### src/rtl/trigger_cascade_rx_if.sv
// Cascade trigger receiver bus: register configuration and trigger line in,
// filtered trigger and readback counters out.
interface trigger_cascade_rx_if #(
  parameter int FILT_W = 8,
  parameter int HOLD_W = 16,
  parameter int CNT_W  = 32
);
  logic              reg_slave_device;
  logic [FILT_W-1:0] reg_filt_cycles;
  logic [HOLD_W-1:0] reg_holdoff_cycles;
  logic              reg_cnt_clr;
  logic              trigger_from_master;
  logic              trigger_pulse;
  logic              trigger_level;
  logic              holdoff_busy;
  logic [CNT_W-1:0]  trigger_cnt;
  logic [CNT_W-1:0]  trigger_drop_cnt;

  modport master (
    output reg_slave_device, reg_filt_cycles, reg_holdoff_cycles, reg_cnt_clr,
           trigger_from_master,
    input  trigger_pulse, trigger_level, holdoff_busy, trigger_cnt, trigger_drop_cnt
  );

  modport slave (
    input  reg_slave_device, reg_filt_cycles, reg_holdoff_cycles, reg_cnt_clr,
           trigger_from_master,
    output trigger_pulse, trigger_level, holdoff_busy, trigger_cnt, trigger_drop_cnt
  );
endinterface

### src/rtl/trigger_cascade_rx.sv
// Cascade slave trigger receiver: synchroniser, glitch filter, holdoff and
// accepted/dropped trigger counters.
//
//   state   | meaning
//   --------+--------------------------------------------------
//   LOW     | filtered level 0, line stable low
//   RISE_Q  | line high, counting cycles towards a rising edge
//   HIGH    | filtered level 1, line stable high
//   FALL_Q  | line low, counting cycles towards a falling edge
module trigger_cascade_rx #(
  parameter int SYNC_STAGES = 2,
  parameter int FILT_W      = 8,
  parameter int HOLD_W      = 16,
  parameter int CNT_W       = 32
) (
  input  logic clk,
  input  logic rst_n,
  trigger_cascade_rx_if.slave bus
);

  typedef enum logic [1:0] {ST_LOW, ST_RISE_Q, ST_HIGH, ST_FALL_Q} state_t;

  state_t                 state;
  logic [SYNC_STAGES-1:0] sync_q;
  logic                   s;
  logic [FILT_W-1:0]      fc;
  logic [FILT_W:0]        fc_next;
  logic [FILT_W:0]        n_eff;
  logic                   qual;
  logic                   rise;
  logic                   accept;
  logic                   drop;
  logic [HOLD_W-1:0]      holdoff;
  logic [CNT_W-1:0]       cnt_q;
  logic [CNT_W-1:0]       drop_q;
  logic [CNT_W-1:0]       cnt_base;
  logic [CNT_W-1:0]       drop_base;
  logic                   pulse_q;
  logic                   level_q;

  assign s = sync_q[SYNC_STAGES-1];

  always_ff @(posedge clk or negedge rst_n) begin
    if (!rst_n) sync_q <= '0;
    else        sync_q <= {sync_q[SYNC_STAGES-2:0], bus.trigger_from_master};
  end

  // fc is always 0 in LOW/HIGH, so fc_next counts the current sample too;
  // with N=1 the stable states qualify on the first differing sample.
  assign n_eff   = (bus.reg_filt_cycles == '0) ? {{FILT_W{1'b0}}, 1'b1}
                                               : {1'b0, bus.reg_filt_cycles};
  assign fc_next = {1'b0, fc} + {{FILT_W{1'b0}}, 1'b1};
  assign qual    = (fc_next >= n_eff);

  assign rise   = bus.reg_slave_device && s && qual &&
                  ((state == ST_LOW) || (state == ST_RISE_Q));
  assign accept = rise && (holdoff == '0);
  assign drop   = rise && (holdoff != '0);

  // Clear takes effect first; a same-cycle event then counts from zero.
  assign cnt_base  = bus.reg_cnt_clr ? '0 : cnt_q;
  assign drop_base = bus.reg_cnt_clr ? '0 : drop_q;

  always_ff @(posedge clk or negedge rst_n) begin
    if (!rst_n) begin
      state   <= ST_LOW;
      fc      <= '0;
      holdoff <= '0;
      cnt_q   <= '0;
      drop_q  <= '0;
      pulse_q <= 1'b0;
      level_q <= 1'b0;
    end else begin
      pulse_q <= accept;
      cnt_q   <= cnt_base + {{(CNT_W-1){1'b0}}, accept};
      if (drop && !(&drop_base)) drop_q <= drop_base + {{(CNT_W-1){1'b0}}, 1'b1};
      else                       drop_q <= drop_base;

      if (!bus.reg_slave_device) begin
        state   <= s ? ST_HIGH : ST_LOW;
        level_q <= s;
        fc      <= '0;
        holdoff <= '0;
      end else begin
        if (accept)              holdoff <= bus.reg_holdoff_cycles;
        else if (holdoff != '0)  holdoff <= holdoff - {{(HOLD_W-1){1'b0}}, 1'b1};

        case (state)
          ST_LOW: begin
            if (s) begin
              if (qual) begin
                state   <= ST_HIGH;
                level_q <= 1'b1;
                fc      <= '0;
              end else begin
                state <= ST_RISE_Q;
                fc    <= fc_next[FILT_W-1:0];
              end
            end
          end
          ST_RISE_Q: begin
            if (!s) begin
              state <= ST_LOW;
              fc    <= '0;
            end else if (qual) begin
              state   <= ST_HIGH;
              level_q <= 1'b1;
              fc      <= '0;
            end else begin
              fc <= fc_next[FILT_W-1:0];
            end
          end
          ST_HIGH: begin
            if (!s) begin
              if (qual) begin
                state   <= ST_LOW;
                level_q <= 1'b0;
                fc      <= '0;
              end else begin
                state <= ST_FALL_Q;
                fc    <= fc_next[FILT_W-1:0];
              end
            end
          end
          default: begin
            if (s) begin
              state <= ST_HIGH;
              fc    <= '0;
            end else if (qual) begin
              state   <= ST_LOW;
              level_q <= 1'b0;
              fc      <= '0;
            end else begin
              fc <= fc_next[FILT_W-1:0];
            end
          end
        endcase
      end
    end
  end

  assign bus.trigger_pulse    = pulse_q;
  assign bus.trigger_level    = level_q;
  assign bus.holdoff_busy     = (holdoff != '0);
  assign bus.trigger_cnt      = cnt_q;
  assign bus.trigger_drop_cnt = drop_q;

endmodule

### src/flat_wrapper.sv
// flat-port wrapper written by rule: the top's interface ports become plain ports
module trigger_cascade_rx_flat 
#(
  parameter int SYNC_STAGES = 2,
  parameter int FILT_W      = 8,
  parameter int HOLD_W      = 16,
  parameter int CNT_W       = 32
)
  (clk, rst_n, bus_reg_slave_device, bus_reg_filt_cycles, bus_reg_holdoff_cycles, bus_reg_cnt_clr, bus_trigger_from_master, bus_trigger_pulse, bus_trigger_level, bus_holdoff_busy, bus_trigger_cnt, bus_trigger_drop_cnt);
  trigger_cascade_rx_if #(.FILT_W(FILT_W), .HOLD_W(HOLD_W), .CNT_W(CNT_W)) bus_i ();
  input  logic clk;
  input  logic rst_n;
  input wire logic [$bits(bus_i.reg_slave_device)-1:0] bus_reg_slave_device;
  input wire logic [$bits(bus_i.reg_filt_cycles)-1:0] bus_reg_filt_cycles;
  input wire logic [$bits(bus_i.reg_holdoff_cycles)-1:0] bus_reg_holdoff_cycles;
  input wire logic [$bits(bus_i.reg_cnt_clr)-1:0] bus_reg_cnt_clr;
  input wire logic [$bits(bus_i.trigger_from_master)-1:0] bus_trigger_from_master;
  output wire logic [$bits(bus_i.trigger_pulse)-1:0] bus_trigger_pulse;
  output wire logic [$bits(bus_i.trigger_level)-1:0] bus_trigger_level;
  output wire logic [$bits(bus_i.holdoff_busy)-1:0] bus_holdoff_busy;
  output wire logic [$bits(bus_i.trigger_cnt)-1:0] bus_trigger_cnt;
  output wire logic [$bits(bus_i.trigger_drop_cnt)-1:0] bus_trigger_drop_cnt;
  assign bus_i.reg_slave_device = bus_reg_slave_device;
  assign bus_i.reg_filt_cycles = bus_reg_filt_cycles;
  assign bus_i.reg_holdoff_cycles = bus_reg_holdoff_cycles;
  assign bus_i.reg_cnt_clr = bus_reg_cnt_clr;
  assign bus_i.trigger_from_master = bus_trigger_from_master;
  assign bus_trigger_pulse = bus_i.trigger_pulse;
  assign bus_trigger_level = bus_i.trigger_level;
  assign bus_holdoff_busy = bus_i.holdoff_busy;
  assign bus_trigger_cnt = bus_i.trigger_cnt;
  assign bus_trigger_drop_cnt = bus_i.trigger_drop_cnt;
  trigger_cascade_rx #(.SYNC_STAGES(SYNC_STAGES), .FILT_W(FILT_W), .HOLD_W(HOLD_W), .CNT_W(CNT_W)) u_core (.clk(clk), .rst_n(rst_n), .bus(bus_i));
endmodule
### config.mk
export PLATFORM = asap7
export DESIGN_NAME = trigger_cascade_rx_flat
export DESIGN_NICKNAME = d
export VERILOG_FILES = /design/src/rtl/trigger_cascade_rx_if.sv /design/src/rtl/trigger_cascade_rx.sv /design/src/flat_wrapper.sv
export SDC_FILE = /design/constraint.sdc
export NUM_CORES = 1
export LEC_CHECK = 0
export BUFFER_PORTS_ARGS = -buffer_cell BUFx2_ASAP7_75t_R
export CAP_MARGIN = 20
export CORE_MARGIN = 1.2
export CORE_UTILIZATION = 58
export CORNER = TC
export DETAILED_ROUTE_END_ITERATION = 8
export PLACE_DENSITY_LB_ADDON = 0.3
export SLEW_MARGIN = 20
export SYNTH_ARGS = -nofsm -noshare
export SYNTH_HDL_FRONTEND = slang
export SYNTH_SLANG_ARGS = --single-unit
### constraint.sdc
# times in ps, capacitances in fF
create_clock -name clk -period 600 [get_ports clk]
set_input_delay 90 -clock clk [delete_from_list [all_inputs] [get_ports clk]]
set_output_delay 90 -clock clk [all_outputs]
set_load 5 [all_outputs]
==> flow_summary.json, run 1 <==
{
  "clkTransAtPathRegs_ps": 25,
  "antenna_left": 0,
  "die_x_um": 14.47,
  "start_kind": "flip-flop",
  "yosysTopAreaCell": "DFFASRHQNx1",
  "r2r_slack_ps": 92,
  "hold_viol": 0,
  "syn_inst": 602,
  "r2r_cells": 9,
  "fill_cells": 765,
  "hold_buffers": 0,
  "p_leak_nw": 73.51,
  "cp.arrival_ps": 557,
  "viasPerCell": 7.080,
  "ys_ff_latch": 94,
  "first_pass_iters": 6,
  "start_util_pct": 59.32,
  "ctsHtreeMaxLevel": 3,
  "peakVddDrop_v": 0.001468,
  "crit_chain": "OR5x1, OR3x2, NAND2x1, AO221x2, AOI22x1, BUFx3, OR5x1, OR4x1, XNOR2x1",
  "synth_area_um2": 84.48,
  "dp.cells": 857,
  "worstReg2RegStart": "u_core.fc[0]",
  "drive_gt1_share_pct": 32.36,
  "clk_latency_ps": 67,
  "yosysTopAreaCellShare_pct": 42.18,
  "place_congestion": 0.5538,
  "die_area_um2": 209.3,
  "whs_path_depth": 1,
  "stdcell_count": 873,
  "setup_violations": 0,
  "fp.dieH_um": 14.47,
  "final_cell_mix": "95 x BUFx2, 94 x DFFASRHQNx1, 94 x TIEHIx1, 88 x INVx1, 51 x OR3x1",
  "critPathMaxFanout": 13,
  "powerDensity_nw_per_um2": 3835,
  "rsz0062_at_grt": "no",
  "vias": 6181,
  "root_buffer": "BUFx4",
  "cts_sinks": 94,
  "min_path_type": "in -> reg",
  "skew_ps": 5.406,
  "diodes": 0,
  "hp-start": "bus_trigger_from_master",
  "postCtsResizedCells": 0,
  "tns_ps": 0,
  "status": "finished, final reports clean",
  "syn-mean-instance-area_um2": 0.1403,
  "grt_usage_pct": 9.672,
  "io_buffers": 95,
  "grt_max_degree": 61,
  "finalMaxSlewViolations": 0,
  "fin_crit_sh_pct": 84.64,
  "fmax_mhz": 1969,
  "cts.path.max_buffers": 2,
  "ios": 96,
  "drt-total-wl_um": 1635,
  "area_growth_pct": 15.86,
  "critPathKind": "reg -> reg",
  "slew_headroom_pct": 32.76,
  "ys_types": 39,
  "cts_setup_buffers": 0,
  "min_period_ps": 507.9,
  "min_to": "u_core.sync_q[0]",
  "final.setup.worst_slack_ps": 92.14,
  "worst_pin_slew_ps": 215.2,
  "required_ps": 649,
  "nets": 809,
  "yosysWarnings": 1,
  "grt_overflow": 0,
  "synth_area_leaders": "DFFASRHQNx1 42%, XNOR2x2 9.3%, OR3x1 5.3%",
  "core_um2": 142.4,
  "preCtsSetupSlack_ps": 94.11,
  "max_stage_delay_ps": 97,
  "tritoncts": "built",
  "grt_pass1_vias": 5852,
  "cp_common_cell": "OR5x1",
  "rows": 44,
  "synth_seq_area_share_pct": 42.18,
  "drt-initial-drc-count": 185,
  "cts_made_buffers": 9,
  "routedWlPerCell_um": 1.873,
  "hpwl_um": 1234,
  "grt_pass1_wl_um": 2682,
  "cpMaxStageDelayCell": "DFFASRHQNx1",
  "maxCapViolCount": 0,
  "mostFrequentLayoutCell": "BUFx2",
  "cp-end-kind": "flip-flop",
  "drc": 0,
  "r2r_end": "u_core.bus.trigger_cnt[19]"
}
## worst max path at each step
stage / start / to / slack (ps) / depth (start not counted)
3_5_place_dp: u_core.fc[0] / u_core.bus.trigger_cnt[19] / 94 / 9
6_report: u_core.fc[0] / u_core.bus.trigger_cnt[19] / 92 / 9
2_1_floorplan: u_core.fc[4] / u_core.bus.trigger_drop_cnt[25] / 170 / 12
5_1_grt: u_core.fc[1] / u_core.bus.trigger_cnt[22] / 78 / 9
4_1_cts: u_core.fc[0] / u_core.bus.trigger_cnt[19] / 96 / 9
3_3_place_gp: u_core.fc[1] / u_core.bus.trigger_cnt[22] / 108 / 9
## power by group
part | switching, mW | internal (mW) | total (mW)
Clock | 0.0644 | 0.0394 | 0.104
Combinational | 0.0563 | 0.0728 | 0.129
Sequential | 0.0151 | 0.127 | 0.142
## logic make-up (layout without fill, tap and decap cells)
logic type,after synthesis,in the layout,synth area share [%]
xor+xnor,56,56,10.68
other cells,1,94,0.05178
flops,94,94,42.18
compound gates,90,90,12.39
buf+inv,113,203,7.094
simple gates,248,248,27.60
## registers in the layout, indices dropped and copies added (netlist names)
register / cells
u_core.holdoff: 16
u_core.sync_q: 2
u_core.bus.trigger_cnt: 32
u_core.fc: 8
u_core.state: 2
u_core.bus.trigger_pulse: 1
u_core.bus.trigger_drop_cnt: 32
u_core.bus.trigger_level: 1
## worst max-delay path: cells and delay by family (launching register included)
family / cells / cell delay, ps
buffers and inverters: 1 / 41
AND/OR/NAND/NOR: 5 / 261
AO/OA/AOI/OAI: 2 / 71
XOR/XNOR: 1 / 16
flip-flops: 1 / 97
## Yosys cell counts (all sizes together)
| cell | n |
|---|---|
| AOI221 | 3 |
| AO22 | 2 |
| AO32 | 4 |
| NOR3 | 5 |
| AND2 | 21 |
| AO33 | 1 |
| OAI22 | 4 |
| AOI22 | 1 |
| INV | 89 |
| OR5 | 13 |
| OA21 | 12 |
| XOR2 | 4 |
| AND3 | 27 |
| DFFASRHQN | 94 |
| AO21 | 20 |
| OA31 | 1 |
| OR4 | 39 |
| AND4 | 12 |
| BUF | 24 |
| AO221 | 2 |
| NAND3 | 1 |
| OR3 | 53 |
| NAND2 | 10 |
| OR2 | 27 |
| XNOR2 | 52 |
| OA22 | 1 |
| AND5 | 1 |
| NOR2 | 39 |
| OA211 | 20 |
| OAI21 | 11 |
| TIEHI | 1 |
| AOI21 | 7 |
| AOI211 | 1 |
## cell type report
cell class                 instances  area (um^2)  share of cell area (%)
clock buffer                      11        1.196                   1.222
clock inverter                     5       0.3937                  0.4022
inverter                          89        3.907                   3.992
multi-input combinational        394        42.81                   43.74
sequential                        94        35.63                   36.41
tap                               88        2.566                   2.622
tie                               94        4.112                   4.201
timing repair buffer              98        7.261                   7.418
## per-stage QoR
stage               utilization, %  total power [mW]  hold slack, ps  instance area [um^2]
global route                 68.72            0.3887           16.97                 97.88
finish                       68.72            0.3754           22.83                 97.88
CTS                          68.72            0.3762           20.63                 97.88
floorplan                        -            0.2569           46.63                 88.54
global placement             67.61            0.2728           47.56                 96.29
detailed placement           67.61            0.2749           47.35                 96.29
## routing by layer
| metal | vias up | track usage (%) | wire length, um |
|---|---|---|---|
| M1 | 2322 | - | - |
| M2 | 3370 | 21.29 | 576 |
| M3 | 423 | 20.41 | 843 |
| M4 | 66 | 2.537 | 161 |
| M5 | 0 | 2.864 | 53 |
| M6 | 0 | 0 | 0 |
| M7 | - | 0 | 0 |
(Power assumes the default switching activity.)
==> run 2: changes to the inputs <==
--- a/config.mk
+++ b/config.mk
@@ -8,7 +8,7 @@
 export BUFFER_PORTS_ARGS = -buffer_cell BUFx2_ASAP7_75t_R
 export CAP_MARGIN = 20
 export CORE_MARGIN = 1.2
-export CORE_UTILIZATION = 58
+export CORE_UTILIZATION = 53
 export CORNER = TC
 export DETAILED_ROUTE_END_ITERATION = 8
 export PLACE_DENSITY_LB_ADDON = 0.3
==> constraint.sdc (replaced) <==
# times in ps, capacitances in fF
create_clock -name clk -period 455 [get_ports clk]
set_input_delay 68.25 -clock clk [delete_from_list [all_inputs] [get_ports clk]]
set_output_delay 68.25 -clock clk [all_outputs]
set_load 5 [all_outputs]
==> run 2 against run 1 <==
Net effect: fmax rose by 16%; sequential power is 32% higher; combinational power rose by 36%; sequential cell count unchanged; hold slack got worse by 5.8 ps; clock power increased by 50%; register-to-register slack worse by 76 ps; first-iteration DRC count is 24% lower; largest cell class unchanged; final area rose by 3.0%; critical endpoint is now u_core.bus.trigger_cnt[16].
==> flow_summary.json, run 2 (synthesized netlist as in run 1, its figures left out) <==
{
  "grt_max_degree": 59,
  "cp.arrival_ps": 486,
  "cts_made_buffers": 9,
  "viasPerCell": 7.087,
  "diodes": 0,
  "place_congestion": 0.5731,
  "fin_crit_sh_pct": 96.47,
  "start_util_pct": 54.06,
  "maxCapViolCount": 0,
  "die_x_um": 15.02,
  "cp-end-kind": "flip-flop",
  "tritoncts": "built",
  "powerDensity_nw_per_um2": 5146,
  "grt_pass1_wl_um": 2830,
  "ctsHtreeMaxLevel": 3,
  "min_period_ps": 438.9,
  "grt_overflow": 0,
  "finalMaxSlewViolations": 0,
  "skew_ps": 5.080,
  "first_pass_iters": 4,
  "rows": 46,
  "final_cell_mix": "97 x BUFx2, 94 x DFFASRHQNx1, 94 x TIEHIx1, 88 x INVx1, 51 x OR3x1",
  "critPathKind": "reg -> reg",
  "hold_viol": 0,
  "startpoint": "u_core.fc[1]",
  "grt_pass1_vias": 5930,
  "nets": 836,
  "cts_sinks": 94,
  "required_ps": 502,
  "drt-total-wl_um": 1744,
  "die_area_um2": 225.7,
  "mostFrequentLayoutCell": "BUFx2",
  "drc": 0,
  "status": "finished, final reports clean",
  "fp.dieH_um": 15.02,
  "clkTransAtPathRegs_ps": 26,
  "peakVddDrop_v": 0.002412,
  "root_buffer": "BUFx4",
  "io_buffers": 95,
  "hold-worst-slack_ps": 16.98,
  "worstReg2RegStart": "u_core.fc[1]",
  "clk_latency_ps": 66,
  "drive_gt1_share_pct": 34.61,
  "fmax_mhz": 2278,
  "drt-initial-drc-count": 140,
  "rsz0062_at_grt": "no",
  "hpwl_um": 1330,
  "antenna_left": 0,
  "r2r_end": "u_core.bus.trigger_cnt[16]",
  "grt_usage_pct": 9.417,
  "r2r_cells": 11,
  "tns_ps": 0,
  "slew_headroom_pct": 34.75,
  "start_kind": "flip-flop",
  "min_path_type": "in -> async",
  "r2r_slack_ps": 16,
  "worst_pin_slew_ps": 208.8,
  "total_power_mw": 0.5187,
  "routedWlPerCell_um": 1.929,
  "critPathMaxFanout": 6,
  "setup_violations": 0,
  "cts.path.max_buffers": 2,
  "ios": 96,
  "p_leak_nw": 79.29,
  "core_um2": 156.3,
  "area_growth_pct": 19.33,
  "vias": 6407
}
## run 2: area by class of cell
class / instances / area, um^2
flip-flops and latches: 94 / 35.63
repair buffers: 125 / 9.725
well taps: 92 / 2.683
inverters: 89 / 3.907
fillers: 823 / 55.46
clock inverters: 1 / 0.08748
clock buffers: 15 / 1.852
multi-input cells: 394 / 42.81
tie cells: 94 / 4.112
## run 2: what timing repair did
item / 4_1_cts / 5_1_grt
endpoints found under the setup margin: 0 / 2
hold buffers: 1 / 0
endpoints found under the hold margin: 1 / 0
gates resized for setup: 0 / 0
setup buffers: 0 / 3
## run 2: routing by layer
layer	track usage (%)	wire length, um	vias up
M3	19.83	910	423
M2	21.11	614	3531
M1	-	-	2377
M6	0	0	0
M5	2.584	59	0
M7	0	0	-
M4	2.305	160	76
## run 2: worst max-delay path by stage
stage                                       to  slack (ps)  cells past startpoint
2_1_floorplan  u_core.bus.trigger_drop_cnt[25]          25                     12
3_3_place_gp        u_core.bus.trigger_cnt[22]          26                     10
3_5_place_dp        u_core.bus.trigger_cnt[19]          19                     10
4_1_cts             u_core.bus.trigger_cnt[18]          17                     10
5_1_grt             u_core.bus.trigger_cnt[16]           2                     11
6_report            u_core.bus.trigger_cnt[16]          16                     11
## run 2: worst max-delay path: stages (launching register included)
cell and delay [ps]:
DFFASRHQNx1 76, OR5x1 53, BUFx3 29, NOR2x1 19
AO22x1 29, AO221x2 34, AOI22x1 21, BUFx3 29
OR5x1 63, BUFx3 28, OAI21x1 11, AND3x1 27
## run 2: stage by stage
step,instances,area (um^2),utilization (%),worst slack (ps)
floorplan,695,88.54,-,24.81
global placement,884,98.53,63.05,26.48
detailed placement,884,98.53,63.05,18.77
CTS,901,100.5,64.34,16.67
global route,904,100.8,64.51,1.590
finish,904,100.8,64.51,16.06
## run 2: power by group
part | switching, mW | internal (mW)
logic | 0.0777 | 0.0983
registers | 0.0186 | 0.168
clock network | 0.0800 | 0.0758
==> run 3: changes to the inputs <==
--- a/config.mk
+++ b/config.mk
@@ -7,11 +7,11 @@
 export LEC_CHECK = 0
 export BUFFER_PORTS_ARGS = -buffer_cell BUFx2_ASAP7_75t_R
 export CAP_MARGIN = 20
-export CORE_MARGIN = 1.2
+export CORE_MARGIN = 2
 export CORE_UTILIZATION = 53
 export CORNER = TC
 export DETAILED_ROUTE_END_ITERATION = 8
-export PLACE_DENSITY_LB_ADDON = 0.3
+export PLACE_DENSITY_LB_ADDON = 0.12
 export SLEW_MARGIN = 20
 export SYNTH_ARGS = -nofsm -noshare
 export SYNTH_HDL_FRONTEND = slang
==> run 3 against run 2 <==
Net effect: sequential power about the same; via count shrank 1.2%; sequential share of layout area grew 0.39 points; routed wire length up 4.7%; hold slack gained 1.0 ps; critical path type unchanged; largest cell class unchanged.
==> flow_summary.json, run 3 (synthesized netlist as in run 1, its figures left out) <==
{
  "cp_top_family": "simple AND/OR/NAND/NOR gates",
  "min_path_type": "in -> reg",
  "fin_area_um2": 99.71,
  "fill_cells": 873,
  "diodes": 0,
  "first_pass_iters": 4,
  "viasPerCell": 7.065,
  "maxCapViolCount": 0,
  "grt_pass1_vias": 5781,
  "hold_viol": 0,
  "multiInputGateArea_um2": 42.81,
  "fp.dieH_um": 16.62,
  "hp-start": "bus_trigger_from_master",
  "io_buffers": 95,
  "min_period_ps": 437.5,
  "routedWlPerCell_um": 2.038,
  "area_growth_pct": 18.04,
  "grt_pass1_wl_um": 2907,
  "fmax_mhz": 2286,
  "cts_made_buffers": 9,
  "drt-total-wl_um": 1826,
  "tns_ps": 0,
  "critPathKind": "reg -> reg",
  "busiest_layer": "M2",
  "setup_violations": 0,
  "postCtsResizedCells": 0,
  "start_kind": "flip-flop",
  "use_m2_pct": 17.47,
  "cts.path.max_buffers": 2,
  "cp.arrival_ps": 487,
  "ctsHtreeMaxLevel": 3,
  "final.setup.worst_slack_ps": 17.54,
  "antenna_left": 0,
  "root_buffer": "BUFx4",
  "finalMaxSlewViolations": 0,
  "place_congestion": 0.5618,
  "worst_pin_slew_ps": 203.3,
  "fin_crit_sh_pct": 96.15,
  "fin_util_pct": 64.08,
  "final_cell_mix": "96 x BUFx2, 94 x DFFASRHQNx1, 94 x TIEHIx1, 88 x INVx1, 51 x OR3x1",
  "slew_headroom_pct": 36.46,
  "powerDensity_nw_per_um2": 5004,
  "cts_setup_buffers": 0,
  "nets": 829,
  "placed_cell_area_um2": 98.07,
  "peakVddDrop_v": 0.002142,
  "tritoncts": "built",
  "whs_path_depth": 2,
  "r2r_cells": 9,
  "grtUsagem4_pct": 2.302,
  "dp.cells": 880,
  "ios": 96,
  "r2r_slack_ps": 18,
  "worstReg2RegStart": "u_core.fc[2]",
  "start_util_pct": 54.29,
  "preCtsSetupSlack_ps": 28.94,
  "rsz0062_at_grt": "no",
  "hpwl_um": 1400,
  "crit_buf_inv": 1,
  "register_area_um2": 35.63,
  "r2r_end": "u_core.bus.trigger_drop_cnt[29]",
  "cp-end-kind": "flip-flop",
  "grt_max_degree": 64,
  "min_to": "u_core.sync_q[0]",
  "critPathMaxFanout": 12,
  "cts_sinks": 94,
  "die_x_um": 16.62,
  "p_leak_nw": 77.17,
  "grt_overflow": 0,
  "status": "finished, final reports clean",
  "m3_usage_pct": 16.04,
  "required_ps": 504,
  "grt_usage_pct": 7.846,
  "clkTransAtPathRegs_ps": 29,
  "drt-initial-drc-count": 139,
  "stdcell_count": 896,
  "clk_latency_ps": 66,
  "crit_chain": "BUFx3, OR4x1, XNOR2x2, AOI221x1, AND3x1, AOI22x1, OR3x2, OR4x1, XNOR2x2",
  "mostFrequentLayoutCell": "BUFx2",
  "total_power_mw": 0.4990,
  "cpMaxStageDelayCell": "DFFASRHQNx1",
  "rows": 46,
  "hold-worst-slack_ps": 17.99,
  "drc": 0,
  "startpoint": "u_core.fc[2]",
  "skew_ps": 4.972,
  "hold_buffers": 1,
  "vias": 6330,
  "core_um2": 155.6,
  "drive_gt1_share_pct": 33.96,
  "die_area_um2": 276.4,
  "max_stage_delay_ps": 66
}
[run 3: changes by cell type in the layout (fill, tap and decap cells not counted), sizes merged]
cell  before  now
BUF      140  130
INV       90   92
[run 3: cell type report]
| type | instances | area share (%) |
|---|---|---|
| well taps | 92 | 2.690 |
| flip-flops and latches | 94 | 35.74 |
| multi-input cells | 394 | 42.93 |
| inverters | 89 | 3.919 |
| tie cells | 94 | 4.123 |
| clock inverters | 3 | 0.2340 |
| repair buffers | 118 | 9.022 |
| clock buffers | 12 | 1.345 |
[run 3: power breakdown]
| part | switching (mW) | total, mW | internal [mW] |
|---|---|---|---|
| clock | 0.0819 | 0.137 | 0.0554 |
| sequential | 0.0182 | 0.186 | 0.168 |
| combinational | 0.0778 | 0.175 | 0.0975 |
[run 3: worst max-delay path by stage]
stage | endpoint | depth (start not counted)
floorplan | u_core.bus.trigger_drop_cnt[25] | 12
global placement | u_core.bus.trigger_drop_cnt[29] | 8
detailed placement | u_core.bus.trigger_drop_cnt[24] | 9
CTS | u_core.bus.trigger_drop_cnt[29] | 9
global route | u_core.bus.trigger_drop_cnt[29] | 9
finish | u_core.bus.trigger_drop_cnt[29] | 9
[run 3: per-layer routing]
layer  up-vias  wire length, um
M1        2363                -
M2        3501              670
M3         397              915
M4          67              180
M5           2               59
M6           0                0
M7           -                0
[run 3: worst reg2reg max path, delay by kind of cell, from the launching register on]
family                    cells  stage delay [ps]
and+or+nand+nor               4              207
AOI/OAI and AO/OA             2               48
DFF                           1               66
xor gates and xnor gates      2               69
buffers and inverters         1               31
